File: src/rtl/period_pkg.sv
// Constants shared by the period measurement and generation blocks of the PLL model.
package period_pkg;

    localparam int unsigned PERIOD_SCALE            = 1000;
    localparam int unsigned DEFAULT_MIN_PERIOD_1000 = 2000;

endpackage

File: src/rtl/period_gen_phase_acc.sv
// Phase accumulator: adds one clk worth of thousandths per edge and toggles the output
// whenever the current half-phase target is reached, carrying the remainder forward.
module phase_acc
    import period_pkg::*;
#(
    parameter int WIDTH = 32
) (
    input  logic             clk,
    input  logic             rst_n,
    input  logic             i_clear,
    input  logic             i_apply,
    input  logic             i_apply_level,
    input  logic             i_run,
    input  logic [WIDTH-1:0] i_h_hi,
    input  logic [WIDTH-1:0] i_h_lo,
    output logic             o_clk_out,
    output logic             o_rise_due
);

    logic [WIDTH:0] r_acc;
    logic           r_clk_out;

    logic [WIDTH:0] w_sum;
    logic [WIDTH:0] w_target;
    logic           w_toggle;

    // acc stays below the largest half-phase, so one extra bit keeps the sum from wrapping
    assign w_sum      = r_acc + (WIDTH+1)'(PERIOD_SCALE);
    assign w_target   = {1'b0, (r_clk_out ? i_h_hi : i_h_lo)};
    assign w_toggle   = (w_sum >= w_target);
    assign o_rise_due = !r_clk_out && w_toggle;
    assign o_clk_out  = r_clk_out;

    always_ff @(posedge clk or negedge rst_n) begin
        if (!rst_n) begin
            r_acc     <= '0;
            r_clk_out <= 1'b0;
        end else if (i_clear) begin
            r_acc     <= '0;
            r_clk_out <= 1'b0;
        end else if (i_apply) begin
            r_acc     <= '0;
            r_clk_out <= i_apply_level;
        end else if (i_run) begin
            if (w_toggle) begin
                r_clk_out <= ~r_clk_out;
                r_acc     <= w_sum - w_target;
            end else begin
                r_acc     <= w_sum;
            end
        end
    end

endmodule

File: src/rtl/period_gen.sv
// Fractional clock-period generator: holds pending/active period registers and switches
// periods only at rising-edge boundaries of the generated clock.
module period_gen
    import period_pkg::*;
#(
    parameter int          WIDTH           = 32,
    parameter int unsigned MIN_PERIOD_1000 = period_pkg::DEFAULT_MIN_PERIOD_1000
) (
    input  logic             clk,
    input  logic             RST_N,
    input  logic             PWRDWN,
    input  logic [WIDTH-1:0] period_length_1000,
    input  logic             load,
    output logic             clk_out,
    output logic [WIDTH-1:0] period_active_1000,
    output logic             busy,
    output logic             err
);

    logic [WIDTH-1:0] r_active;
    logic [WIDTH-1:0] r_pending;
    logic             r_busy;
    logic             r_err;

    logic             w_load_ok;
    logic             w_load_bad;
    logic             w_idle;
    logic             w_rise_due;
    logic             w_apply;
    logic             w_clear;
    logic [WIDTH-1:0] w_h_hi;
    logic [WIDTH-1:0] w_h_lo;

    assign w_load_ok  = load && ((period_length_1000 == '0) ||
                                 (period_length_1000 >= WIDTH'(MIN_PERIOD_1000)));
    assign w_load_bad = load && !w_load_ok;
    assign w_idle     = (r_active == '0);
    assign w_h_hi     = r_active >> 1;
    assign w_h_lo     = r_active - w_h_hi;

    // Apply points: any edge while idle, or the edge that would start a new high phase.
    assign w_apply = !PWRDWN && r_busy && (w_idle || w_rise_due);
    assign w_clear = PWRDWN || (w_idle && !r_busy);

    phase_acc #(
        .WIDTH (WIDTH)
    ) u_phase_acc (
        .clk           (clk),
        .rst_n         (RST_N),
        .i_clear       (w_clear),
        .i_apply       (w_apply),
        .i_apply_level (r_pending != '0),
        .i_run         (!w_idle),
        .i_h_hi        (w_h_hi),
        .i_h_lo        (w_h_lo),
        .o_clk_out     (clk_out),
        .o_rise_due    (w_rise_due)
    );

    always_ff @(posedge clk or negedge RST_N) begin
        if (!RST_N) begin
            r_active  <= '0;
            r_pending <= '0;
            r_busy    <= 1'b0;
            r_err     <= 1'b0;
        end else begin
            r_err <= w_load_bad;
            // NOTE: non-blocking assignment lets an apply on the same edge as a load
            // pick up the old pending value while the new one is captured.
            if (w_apply)
                r_active <= r_pending;
            if (w_load_ok)
                r_pending <= period_length_1000;
            if (w_load_ok)
                r_busy <= 1'b1;
            else if (w_apply)
                r_busy <= 1'b0;
        end
    end

    assign period_active_1000 = r_active;
    assign busy               = r_busy;
    assign err                = r_err;

endmodule

File: config.mk
export PLATFORM = asap7
export DESIGN_NAME = period_gen
export DESIGN_NICKNAME = d
export VERILOG_FILES = /design/src/rtl/period_pkg.sv /design/src/rtl/period_gen_phase_acc.sv /design/src/rtl/period_gen.sv
export SDC_FILE = /design/constraint.sdc
export NUM_CORES = 1
export LEC_CHECK = 0
export BUFFER_PORTS_ARGS = -buffer_cell BUFx2_ASAP7_75t_R
export CORE_ASPECT_RATIO = 1.75
export CORE_MARGIN = 1
export CORE_UTILIZATION = 52
export CORNER = BC
export DETAILED_ROUTE_END_ITERATION = 12
export PLACE_DENSITY = 0.72
export REMOVE_ABC_BUFFERS = 1
export SLEW_MARGIN = 20
export SYNTH_ARGS = -nofsm -noshare
export SYNTH_HDL_FRONTEND = slang
export SYNTH_HIERARCHICAL = 1
export SYNTH_MINIMUM_KEEP_SIZE = 0
export SYNTH_SLANG_ARGS = --single-unit
export TNS_END_PERCENT = 10
File: constraint.sdc
# times in ps, capacitances in fF
create_clock -name clk -period 738 [get_ports clk]
set_input_delay 73.8 -clock clk [delete_from_list [all_inputs] [get_ports clk]]
set_output_delay 73.8 -clock clk [all_outputs]
set_load 0.5 [all_outputs]
* Word level (Yosys, flattened, before mapping)
Cells that the tools add are included.
** Cells by class
- $add $sub $neg :: 3
- Order comparisons :: 2
- Equal/unequal tests :: 1
- Mux-type cells :: 11
- Bitwise operators :: 1
- Reduce and logical (&&, ||, !) cells :: 19
** Operator list (number)
- 33-bit two-way mux :: 4
- 32-bit logical NOT :: 2
- 33-bit by 10-bit adder with 33-bit output (second input constant) :: 1
- 33-bit by 32-bit greater-or-equal comparator with 1-bit output :: 1
- 33-bit by 32-bit subtractor with 33-bit output :: 1
- 32-bit by 11-bit greater-or-equal comparator with 1-bit output (second input constant) :: 1
- 32-bit two-way mux :: 1
- 32-bit nonzero test :: 1
- 32-bit by 31-bit subtractor with 32-bit output :: 1
- 1-bit logical AND :: 6
- 1-bit two-way mux :: 6
- 1-bit logical NOT :: 4
- 1-bit logical OR :: 3
- 3-bit by 1-bit != test with 1-bit output (second input constant) :: 1
- 3-bit nonzero test :: 1
- 2-bit AND reduction :: 1
- 2-bit nonzero test :: 1
- 1-bit inverter :: 1
** Word-level totals
- Register bits after elaboration :: 100
- Bits of input ports :: 36
- Output and inout port bits :: 35
- Logic and storage cells :: 43

* Logic depth before layout (Yosys ltp)
Gate-level depths: netlist of run 1.
- Depth after elaboration :: 8
- Mapped depth :: 29
- Mapped depth without buffers :: 24

* Cells and area by module
The synthesis of run 1 kept the hierarchy.
** Modules (own cells, without submodules)
- phase_acc :: times used 1, cells each 751, area an instance 89.696 sq um, sequential area each 12.889 sq um
- period_gen :: times used 1, cells each 522, area an instance 70.873 sq um, sequential area each 25.019 sq um

* Worst setup path after synthesis of run 1
OpenSTA, ideal clock, no wires.
- Path kind :: reg-to-reg
- Start point :: register r_active[1], in the netlist period_active_1000[1]
- End point :: register u_phase_acc.r_acc[30]
- Setup time :: 5.3 ps
- Arrival :: 633.6 ps
- Required time :: 732.7 ps
- Setup slack :: 99.1 ps
- Cell stages (with the launch flop) :: 29
- Buffers on the path :: 6
- Cell sequence :: DFFASRHQNx1 OR5x1 BUFx2 OR4x1 AO32x1 AO21x1 OA211x2 XNOR2x1 AND2x2 AO21x1 INVx1 OR5x1 OA21x2 AND2x4 OA21x2 OA211x2 AO32x2 NOR2x2 BUFx6f AND2x2 OA211x2 BUFx6f BUFx6f NOR2x1 BUFx2 AND2x2 BUFx2 AO32x1 AO21x1
** Between the ends
- Longest elaborated chain between the ends :: 8
- Elaborated cells between the ends (all ways) :: 15
** Ends and longest elaborated chain
- start, declared :: RTL line period_gen.sv:20 : logic [WIDTH-1:0] r_active;
- start signal, assigned :: RTL line period_gen.sv:71 : r_active <= r_pending;
- 32-bit by 31-bit subtractor with 32-bit output * :: RTL line period_gen.sv:39 : assign w_h_lo = r_active - w_h_hi;
- named net w_h_lo[30] :: RTL line period_gen.sv:32 : logic [WIDTH-1:0] w_h_lo;
- 32-bit two-way mux * :: RTL line period_gen_phase_acc.sv:29 : assign w_target = {1'b0, (r_clk_out ? i_h_hi : i_h_lo)};
- 33-bit by 32-bit greater-or-equal comparator with 1-bit output * :: RTL line period_gen_phase_acc.sv:30 : assign w_toggle = (w_sum >= w_target);
- 1-bit logical AND * :: RTL line period_gen_phase_acc.sv:31 : assign o_rise_due = !r_clk_out && w_toggle;
- named net w_rise_due :: RTL line period_gen.sv:28 : logic w_rise_due;
- 1-bit logical OR * :: RTL line period_gen.sv:42 : assign w_apply = !PWRDWN && r_busy && (w_idle || w_rise_due);
- 1-bit logical AND * :: RTL line period_gen.sv:42
- named net w_apply :: RTL line period_gen.sv:29 : logic w_apply;
- 33-bit two-way mux :: RTL line period_gen_phase_acc.sv:41 : end else if (i_apply) begin
- 33-bit two-way mux :: RTL line period_gen_phase_acc.sv:38 : end else if (i_clear) begin
- end signal, assigned :: RTL line period_gen_phase_acc.sv:47 : r_acc <= w_sum - w_target;
- end signal, assigned :: RTL line period_gen_phase_acc.sv:49 : r_acc <= w_sum;
- end, declared :: RTL line period_gen_phase_acc.sv:20 : logic [WIDTH:0] r_acc;
Mark *: on every way through the listed nets, which the timed path passes. The rest lies on a longest branch. The select of a mux whose other input is x is not followed.
A chain may end at the register's enable or synchronous reset.

* Worst setup path in the final report of run 1
- Start point :: register r_active[1], in the netlist period_active_1000[1]
- End point :: register u_phase_acc.r_acc[26]
** Between the ends
- Longest elaborated chain between the ends :: 8
- Elaborated cells between the ends (all ways) :: 15
** Ends and longest elaborated chain (RTL line)
- 32-bit by 31-bit subtractor with 32-bit output * :: period_gen.sv:39
- named net w_h_lo[30] :: period_gen.sv:32
- 32-bit two-way mux * :: period_gen_phase_acc.sv:29
- 33-bit by 32-bit greater-or-equal comparator with 1-bit output * :: period_gen_phase_acc.sv:30
- 1-bit logical AND * :: period_gen_phase_acc.sv:31
- named net w_rise_due :: period_gen.sv:28
- 1-bit logical OR * :: period_gen.sv:42
- 1-bit logical AND * :: period_gen.sv:42
- 33-bit two-way mux :: period_gen_phase_acc.sv:41
- 33-bit two-way mux :: period_gen_phase_acc.sv:38
Marked as above.

==> metrics.csv, run 1 <==
metric;value;unit
relSlewSlack;0.279;
yosysUniqueCellTypes;57;
drt_pass1_iterations;4;
syn_inst;1273;
p_seq_frac;0.244;
grt_usage;0.119;
power_frac_comb;0.581;
routed_wl;3790;um
p_clk_frac;0.175;
cts_made_buffers;9;
vias_per_cell;7.82;
ys_ff_latch;100;
max_stage_delay;56;ps
setup_ws;57.4;ps
postRouteAntennaNets;0;
max_freq;1.47;GHz
vias;12162;
dpl_worst_slack;64.0;ps
drc;0;
rsz0062_at_grt;false;
cts_hold_buf;0;
antenna_cells;0;
drv_cap;0;
p_int;0.000508;W
clk_latency;46;ps
rr_startpoint;period_active_1000[1]$_DFFE_PN0P_;
yosysWarnings;33;
ys_async_sr_fraction;1.00;
synth_top_area_frac;0.236;
avgSynthCellArea;0.126;um^2
cts_resized;0;
startpoint;period_active_1000[1]$_DFFE_PN0P_;
multi_input_area;111;um^2
synth-simple-area-share;0.277;
io_pins;71;
wl_per_cell;2.44;um
nFillCells;1658;
clk_path_buf_depth;2;
hold_viol;0;
synth-seq-area-share;0.236;
layoutNonFillerInstCount;1555;
htree_levels;3;
drive_above_1_share;0.368;
worst_setup_path_end_kind;register;
netlist_area;161;um^2
yosys-top-cells-count;130 x NAND2x1, 104 x OA21x2, 100 x DFFASRHQNx1;
yosysTopAreaCell;DFFASRHQNx1;
wl_m3;2280;um
synth_adder_area_share;0.0119;
worstPathArrival;712;ps
critical_path_class;register to register;
dp_hpwl;3020;um
setup_viol;0;
place_inst;1540;
p_switching;0.000351;W
tritoncts;built;
root_buffer;BUFx8;
finClkSkew;4.76;ps
core;304;um^2
gp_congestion;0.613;
power.density;5010;mW/mm^2
hold_class;primary input to register;
m4RoutedLength;217;um
status;finished clean;
grt_start_max_net_pins;66;
synth_xor_area_frac;0.147;
finalMaxSlewViolations;0;
start_kind;register;
finalPower;0.000859;W
clkSlewWorstSetupHoldPaths;16;ps
numPortBuffers;70;
first_iter_violations;301;
synth_compound_area_frac;0.256;
post-route-util;0.564;
sw_frac_of_total;0.409;
start_util;0.529;
seq_area;37.9;um^2
yosys-top-cells-area;DFFASRHQNx1 24%, XNOR2x2 9.2%, NAND2x1 7.1%, OA21x2 6.6%, AO21x1 5.0%;
required;769;ps
cts_sinks;100;
area_delta_synth_final;6.69;%
wl_m2;1110;um
die_h;25.2;um
ys.flop_type;DFFASRHQNx1;
final_nets;1418;
path_max_fanout;19;
rows;85;
first_global_vias;11114;
synthMostInstantiatedCell;NAND2x1;
die_x;15.3;um
period_minus_slack;681;ps
crit_slowest_cell;OR5x1;
post-cts-setup-buffers;0;
grt-ovfl-total;0;
peakVddDrop;1.52;mV
grt_pass1_wl;5720;um
fin_crit_sh;0.922;
dieArea;386;um^2
worstHoldStart;load;
synth_comb_area_leader;simple AND/OR/NAND/NOR gates;
p_leak;104;nW
tightest_slew;231;ps
-- per-stage QoR --
step	hold slack [ps]	cell area, um^2	setup TNS, ps
floorplan	39.5	158	-327
global placement	43.1	169	0
detailed placement	43.2	169	0
CTS	40.7	171	0
global route	40.6	171	0
finish	43.4	171	0
-- worst max-delay path, delay by kind of cell (launching register included) --
family | cells | cell delay [ps]
buf+inv | 2 | 55
simple gates | 14 | 327
compound gates | 8 | 203
xor+xnor | 1 | 15
flops | 1 | 53
-- metal layers --
layer  up-vias  part of all wire  track usage
M6           0                 0            0
M2        6859              0.29        0.203
M5           0             0.050       0.0494
M1        4589                 -            -
M4         100             0.057       0.0173
M3         614              0.60        0.296
M7           -                 0            0
-- flip-flops by register name, indices dropped and copies added, names as in the netlist --
| name | flops |
|---|---|
| u_phase_acc/r_acc | 33 |
| period_active_1000 | 32 |
| r_pending | 32 |
| busy | 1 |
| err | 1 |
| u_phase_acc/o_clk_out | 1 |
-- power by group through the flow --
stage | Clock (W) | Sequential (W) | Combinational [W]
3_3_place_gp | 0 | 0.000213 | 0.000493
5_1_grt | 0.000158 | 0.000211 | 0.000516
3_5_place_dp | 0 | 0.000213 | 0.000496
2_1_floorplan | 0 | 0.000208 | 0.000443
4_1_cts | 0.000152 | 0.000209 | 0.000497
6_report | 0.000151 | 0.000210 | 0.000499
-- layout make-up --
cell class | instances | area share
sequential | 100 | 0.221
tap | 170 | 0.0289
timing repair buffer | 80 | 0.0349
inverter | 98 | 0.0250
multi-input combinational | 991 | 0.649
clock buffer | 10 | 0.0106
tie | 101 | 0.0258
clock inverter | 5 | 0.00409
-- worst paths after layout --
check | to | slack [ps] | depth (start not counted)
max | u_phase_acc/r_acc[26]$_DFFE_PN0P_ | 57 | 25
min in group asynchronous | r_pending[6]$_DFFE_PN0P_ | 47 | 1
min reg2reg | u_phase_acc/r_acc[8]$_DFFE_PN0P_ | 44 | 1
min | err$_DFF_PN0_ | 43 | 2
max in group asynchronous | period_active_1000[29]$_DFFE_PN0P_ | 570 | 2
max reg2reg | u_phase_acc/r_acc[26]$_DFFE_PN0P_ | 57 | 25
-- cell usage in the layout, fill, tap and decap left out, types with 5 or more instances in the layout --
cell type    netlist  layout
OA21x2           104     104
BUFx3              6      10
INVx1             98      98
OA211x2           21      21
OR5x1             13      13
OAI21x1           30      30
BUFx2             62      70
MAJx2             13      13
AO21x1            91      90
AOI211x1           5       5
NAND2x1          130     130
NAND3x1            6       6
AO221x1           13      13
AOI21x1           31      31
BUFx8              0       9
XOR2x2            49      49
OA31x2            11      11
XNOR2x2           92      92
OR3x1             51      51
OAI22x1           11      11
AND5x1            18      18
AND2x2            76      76
NOR3x1             8       8
AND4x1            36      36
AO32x1            20      20
DFFASRHQNx1      100     100
XNOR2x1            6       6
OR4x1             29      29
NOR2x1            43      43
OR2x2             20      20
AND3x1            28      28
OA22x2             6       6
TIEHIx1            2     100
-- cell families after synthesis --
group,Yosys count
other,3
buffers and inverters,179
AOI/OAI and AO/OA,361
adders and majority gates,14
xor gates and xnor gates,147
DFF,100
and+or+nand+nor,469
(Power assumes the default switching activity.)
==> run 2, diff against run 1 <==
CORE_MARGIN = not set   (was 1)
CORE_UTILIZATION = 40   (was 52)
PLACE_DENSITY = not set   (was 0.72)
==> metrics.csv, run 2 (synthesized netlist as in run 1, its figures left out) <==
metric;value;unit
status;finished clean;
peakVddDrop;1.37;mV
power.density;5050;mW/mm^2
first_global_vias;11153;
p_seq_frac;0.240;
path_cells;OR5x1, OR4x1, AO32x1, AO21x1, OA211x2, XNOR2x1, AND2x2, AO21x1, INVx1, OR5x1, OA21x2, AND2x4, OA21x2, OA211x2, AND4x2, NOR2x2, AND2x2, OA211x2, NOR2x1, NAND2x1, BUFx3, OR5x1, AOI21x1, OR4x1;
cts_made_buffers;9;
start_util;0.407;
start_kind;register;
finalMaxSlewViolations;0;
sw_frac_of_total;0.414;
worstPathArrival;717;ps
grt-ovfl-total;0;
drive_above_1_share;0.369;
rsz0062_at_grt;false;
wl_per_cell;2.56;um
hold_viol;0;
postRouteAntennaNets;0;
grt_start_max_net_pins;101;
worst_setup_path_end_kind;register;
drt_pass1_iterations;4;
path_max_fanout;19;
clk_path_buf_depth;2;
grt_pass1_wl;6020;um
p_clk_frac;0.185;
gp_congestion;0.581;
vias_per_cell;7.74;
post-cts-setup-buffers;0;
setup_viol;0;
cts_resized;0;
io_pins;71;
relSlewSlack;0.267;
max_freq;1.46;GHz
tritoncts;built;
numPortBuffers;70;
finClkSkew;3.96;ps
root_buffer;BUFx8;
tightest_slew;234;ps
layout_commonest_cell;NAND2x1;
hold_class;primary input to async pin;
period_minus_slack;685;ps
largest_register_ffs;33;
max_stage_delay;57;ps
post-route-util;0.439;
setup_ws;53.0;ps
p_leak;105;nW
cts_hold_buf;0;
grt_usage;0.0977;
final_nets;1419;
antenna_cells;0;
first_iter_violations;208;
routed_wl;4050;um
rows;97;
dp_hpwl;3220;um
clkSlewWorstSetupHoldPaths;17;ps
cts_sinks;100;
fin_crit_sh;0.928;
regMostFlops;u_phase_acc/r_acc;
p_switching;0.000362;W
core;395;um^2
p_int;0.000511;W
required;770;ps
critical_path_class;register to register;
die_h;28.5;um
crit_slowest_cell;OR5x1;
drc;0;
final_cell_mix;130 x NAND2x1, 104 x OA21x2, 100 x DFFASRHQNx1, 100 x TIEHIx1, 98 x INVx1;
dpl_worst_slack;57.9;ps
area_delta_synth_final;7.77;%
die_x;17.1;um
vias;12232;
power_frac_comb;0.576;
dieArea;489;um^2
clk_latency;46;ps
htree_levels;3;
drv_cap;0;
-- run 2: cell count changes in the layout (fill, tap and decap cells not counted) --
cell,change
CKINVDCx5p33,-1
CKINVDCx8,+1
CKINVDCx6p67,+2
INVx5,-1
BUFx16f,+1
BUFx3,-2
BUFx6f,+2
-- run 2: power groups by stage --
stage / sequential (W) / clock, W / combinational, W
floorplan: 0.000208 / 0 / 0.000443
global placement: 0.000213 / 0 / 0.000498
detailed placement: 0.000213 / 0 / 0.000500
CTS: 0.000209 / 0.000163 / 0.000500
global route: 0.000211 / 0.000168 / 0.000520
finish: 0.000209 / 0.000161 / 0.000503
-- run 2: worst max-delay path: cells and delay by family (launching register included) --
kind                      cells  cell delay, ps
and+or+nand+nor              12             341
AOI/OAI and AO/OA             9             196
xor gates and xnor gates      1              16
buffers and inverters         2              55
DFF                           1              54
-- run 2: final timing paths --
path	startpoint	endpoint	depth (start not counted)	slack, ps
min in group clk	load	err$_DFF_PN0_	2	42
worst max-delay path	period_active_1000[1]$_DFFE_PN0P_	u_phase_acc/r_acc[25]$_DFFE_PN0P_	24	53
worst min register to register	u_phase_acc/r_acc[8]$_DFFE_PN0P_	u_phase_acc/r_acc[8]$_DFFE_PN0P_	1	45
max in group asynchronous	RST_N	u_phase_acc/r_acc[31]$_DFFE_PN0P_	3	621
worst max register to register	period_active_1000[1]$_DFFE_PN0P_	u_phase_acc/r_acc[25]$_DFFE_PN0P_	24	53
worst min-delay path	RST_N	period_active_1000[6]$_DFFE_PN0P_	2	40
-- run 2: cell type report --
| type | count | area (um^2) |
|---|---|---|
| Fill cell | 2072 | 222 |
| Tie cell | 101 | 4.42 |
| Multi-Input combinational cell | 991 | 111 |
| Tap cell | 194 | 5.66 |
| Inverter | 98 | 4.29 |
| Timing Repair Buffer | 81 | 6.42 |
| Clock buffer | 10 | 1.81 |
| Sequential cell | 100 | 37.9 |
| Clock inverter | 6 | 1.30 |
-- run 2: layer usage --
layer,global-route usage,vias up,wire length [um]
M1,-,4592,-
M2,0.169,6990,1250
M3,0.248,547,2450
M4,0.0160,99,195
M5,0.0302,2,157
M6,0,2,0
M7,0.00136,-,6
-- run 2: stage by stage --
step,area [um^2],power (W),std cells,setup TNS (ps),hold WS [ps]
2_1_floorplan,158,0.000650,1290,-327,39.5
3_3_place_gp,170,0.000711,1564,0,44.2
3_5_place_dp,170,0.000713,1564,0,44.6
4_1_cts,173,0.000872,1580,0,38.4
5_1_grt,173,0.000899,1581,0,37.1
6_report,173,0.000873,1581,0,40.2
==> run 3, diff against run 2 <==
CORE_UTILIZATION = 46   (was 40)
PLACE_DENSITY = 0.65   (was not set)
==> metrics.csv, run 3 (synthesized netlist as in run 1, its figures left out) <==
metric;value;unit
vias_per_cell;7.66;
post-cts-setup-buffers;0;
area_delta_synth_final;7.01;%
layoutNonFillerInstCount;1566;
die_h;26.7;um
finClkSkew;3.94;ps
holdPathStages;2;
drv_cap;0;
final_nets;1416;
drc;0;
finalPower;0.000858;W
relSlewSlack;0.263;
drive_above_1_share;0.368;
seq_area;37.9;um^2
htree_levels;3;
largest_register_ffs;33;
first_global_vias;11004;
final_cell_mix;130 x NAND2x1, 104 x OA21x2, 100 x DFFASRHQNx1, 100 x TIEHIx1, 98 x INVx1;
required;769;ps
grt_pass1_wl;5810;um
grt-ovfl-total;0;
grt_start_max_net_pins;69;
cts_sinks;100;
tightest_slew;236;ps
grt_usage;0.107;
die_x;16.1;um
tritoncts;built;
globalRoutem4Util;0.0164;
max_stage_delay;54;ps
status;finished clean;
cts_made_buffers;9;
max_freq;1.48;GHz
start_util;0.464;
clk_path_buf_depth;2;
layout_commonest_cell;NAND2x1;
postRouteAntennaNets;0;
critical_path_class;register to register;
io_pins;71;
nFillCells;1928;
fin_crit_sh;0.913;
dp_hpwl;3080;um
regMostFlops;u_phase_acc/r_acc;
path_max_fanout;19;
cts_resized;0;
power.density;4990;mW/mm^2
crit_slowest_cell;OR5x1;
path_delay_family;simple AND/OR/NAND/NOR gates;
setup_tns;0;ps
peakVddDrop;1.49;mV
root_buffer;BUFx8;
clk_latency;45;ps
worst_setup_path_end_kind;register;
hold_class;primary input to register;
busiest_layer;M3;
p_leak;104;nW
setup_viol;0;
routed_wl;3840;um
numPortBuffers;70;
drt_pass1_iterations;4;
rows;91;
ff2ff_path_depth;24;
core;346;um^2
clkSlewWorstSetupHoldPaths;18;ps
use_m3;0.265;
rsz0062_at_grt;false;
m2_usage;0.194;
hold_viol;0;
start_kind;register;
worstPathArrival;705;ps
multi_input_area;111;um^2
place_inst;1550;
wl_per_cell;2.45;um
vias;12003;
antenna_cells;0;
worstPathBufferInverterCount;1;
first_iter_violations;220;
finalMaxSlewViolations;0;
dieArea;431;um^2
cts_hold_buf;0;
post-route-util;0.496;
period_minus_slack;674;ps
path_cells;OR5x1, OR4x1, AO32x1, AO21x1, OA211x2, XNOR2x1, AND2x2, AO21x1, INVx1, OR5x1, OA21x2, AND2x4, OA21x2, OA211x2, AND4x2, NOR2x2, AND2x2, OA211x2, NOR2x1, NAND2x1, OR3x1, OR4x1, NAND2x1, OR4x1;
cp_num_cells;24;
gp_congestion;0.606;
[run 3: metrics by stage]
stage               area [um^2]  hold WS (ps)  worst slack (ps)
CTS                         172          40.3              66.4
detailed placement          169          43.8              70.6
floorplan                   158          39.5             -61.3
global route                172          39.0              42.7
finish                      172          41.5              64.2
global placement            169          43.0              74.3
[run 3: path summary, 6_finish.rpt]
path                                                   start                                 to  slack (ps)
max in group asynchronous                              RST_N  u_phase_acc/r_acc[25]$_DFFE_PN0P_         554
max reg2reg                period_active_1000[1]$_DFFE_PN0P_  u_phase_acc/r_acc[26]$_DFFE_PN0P_          64
min reg2reg                 u_phase_acc/r_acc[8]$_DFFE_PN0P_   u_phase_acc/r_acc[8]$_DFFE_PN0P_          44
min                                   period_length_1000[30]          r_pending[30]$_DFFE_PN0P_          42
max                        period_active_1000[1]$_DFFE_PN0P_  u_phase_acc/r_acc[26]$_DFFE_PN0P_          64
min in group asynchronous                              RST_N  period_active_1000[6]$_DFFE_PN0P_          63
[run 3: routing by layer]
layer | share of wire | vias up | routed length (um)
M7 | 0.00052 | - | 2
M6 | 0 | 2 | 0
M5 | 0.041 | 2 | 157
M4 | 0.059 | 89 | 227
M3 | 0.59 | 594 | 2260
M2 | 0.31 | 6727 | 1190
M1 | - | 4589 | -
[run 3: report_power, final]
part / switching, W / internal [W] / total [W]
logic: 0.000232 / 0.000267 / 0.000499
clock network: 0.0000845 / 0.0000644 / 0.000149
registers: 0.0000389 / 0.000171 / 0.000210
[run 3: area by class of cell]
cell class | instances | area share
inverters | 98 | 0.0249
clock buffers | 10 | 0.00959
repair buffers | 78 | 0.0345
tie cells | 101 | 0.0257
well taps | 182 | 0.0309
multi-input cells | 991 | 0.648
flip-flops and latches | 100 | 0.221
clock inverters | 6 | 0.00628
[run 3: worst reg2reg max path, stage delays in order (launching register included)]
cell and delay, ps:
DFFASRHQNx1 54, OR5x1 55, OR4x1 40, AO32x1 34, AO21x1 21, OA211x2 25, XNOR2x1 17, AND2x2 15
AO21x1 27, INVx1 25, OR5x1 23, OA21x2 16, AND2x4 14, OA21x2 17, OA211x2 21, AND4x2 30
NOR2x2 30, AND2x2 27, OA211x2 25, NOR2x1 34, NAND2x1 36, OR3x1 26, OR4x1 28, NAND2x1 10
OR4x1 12
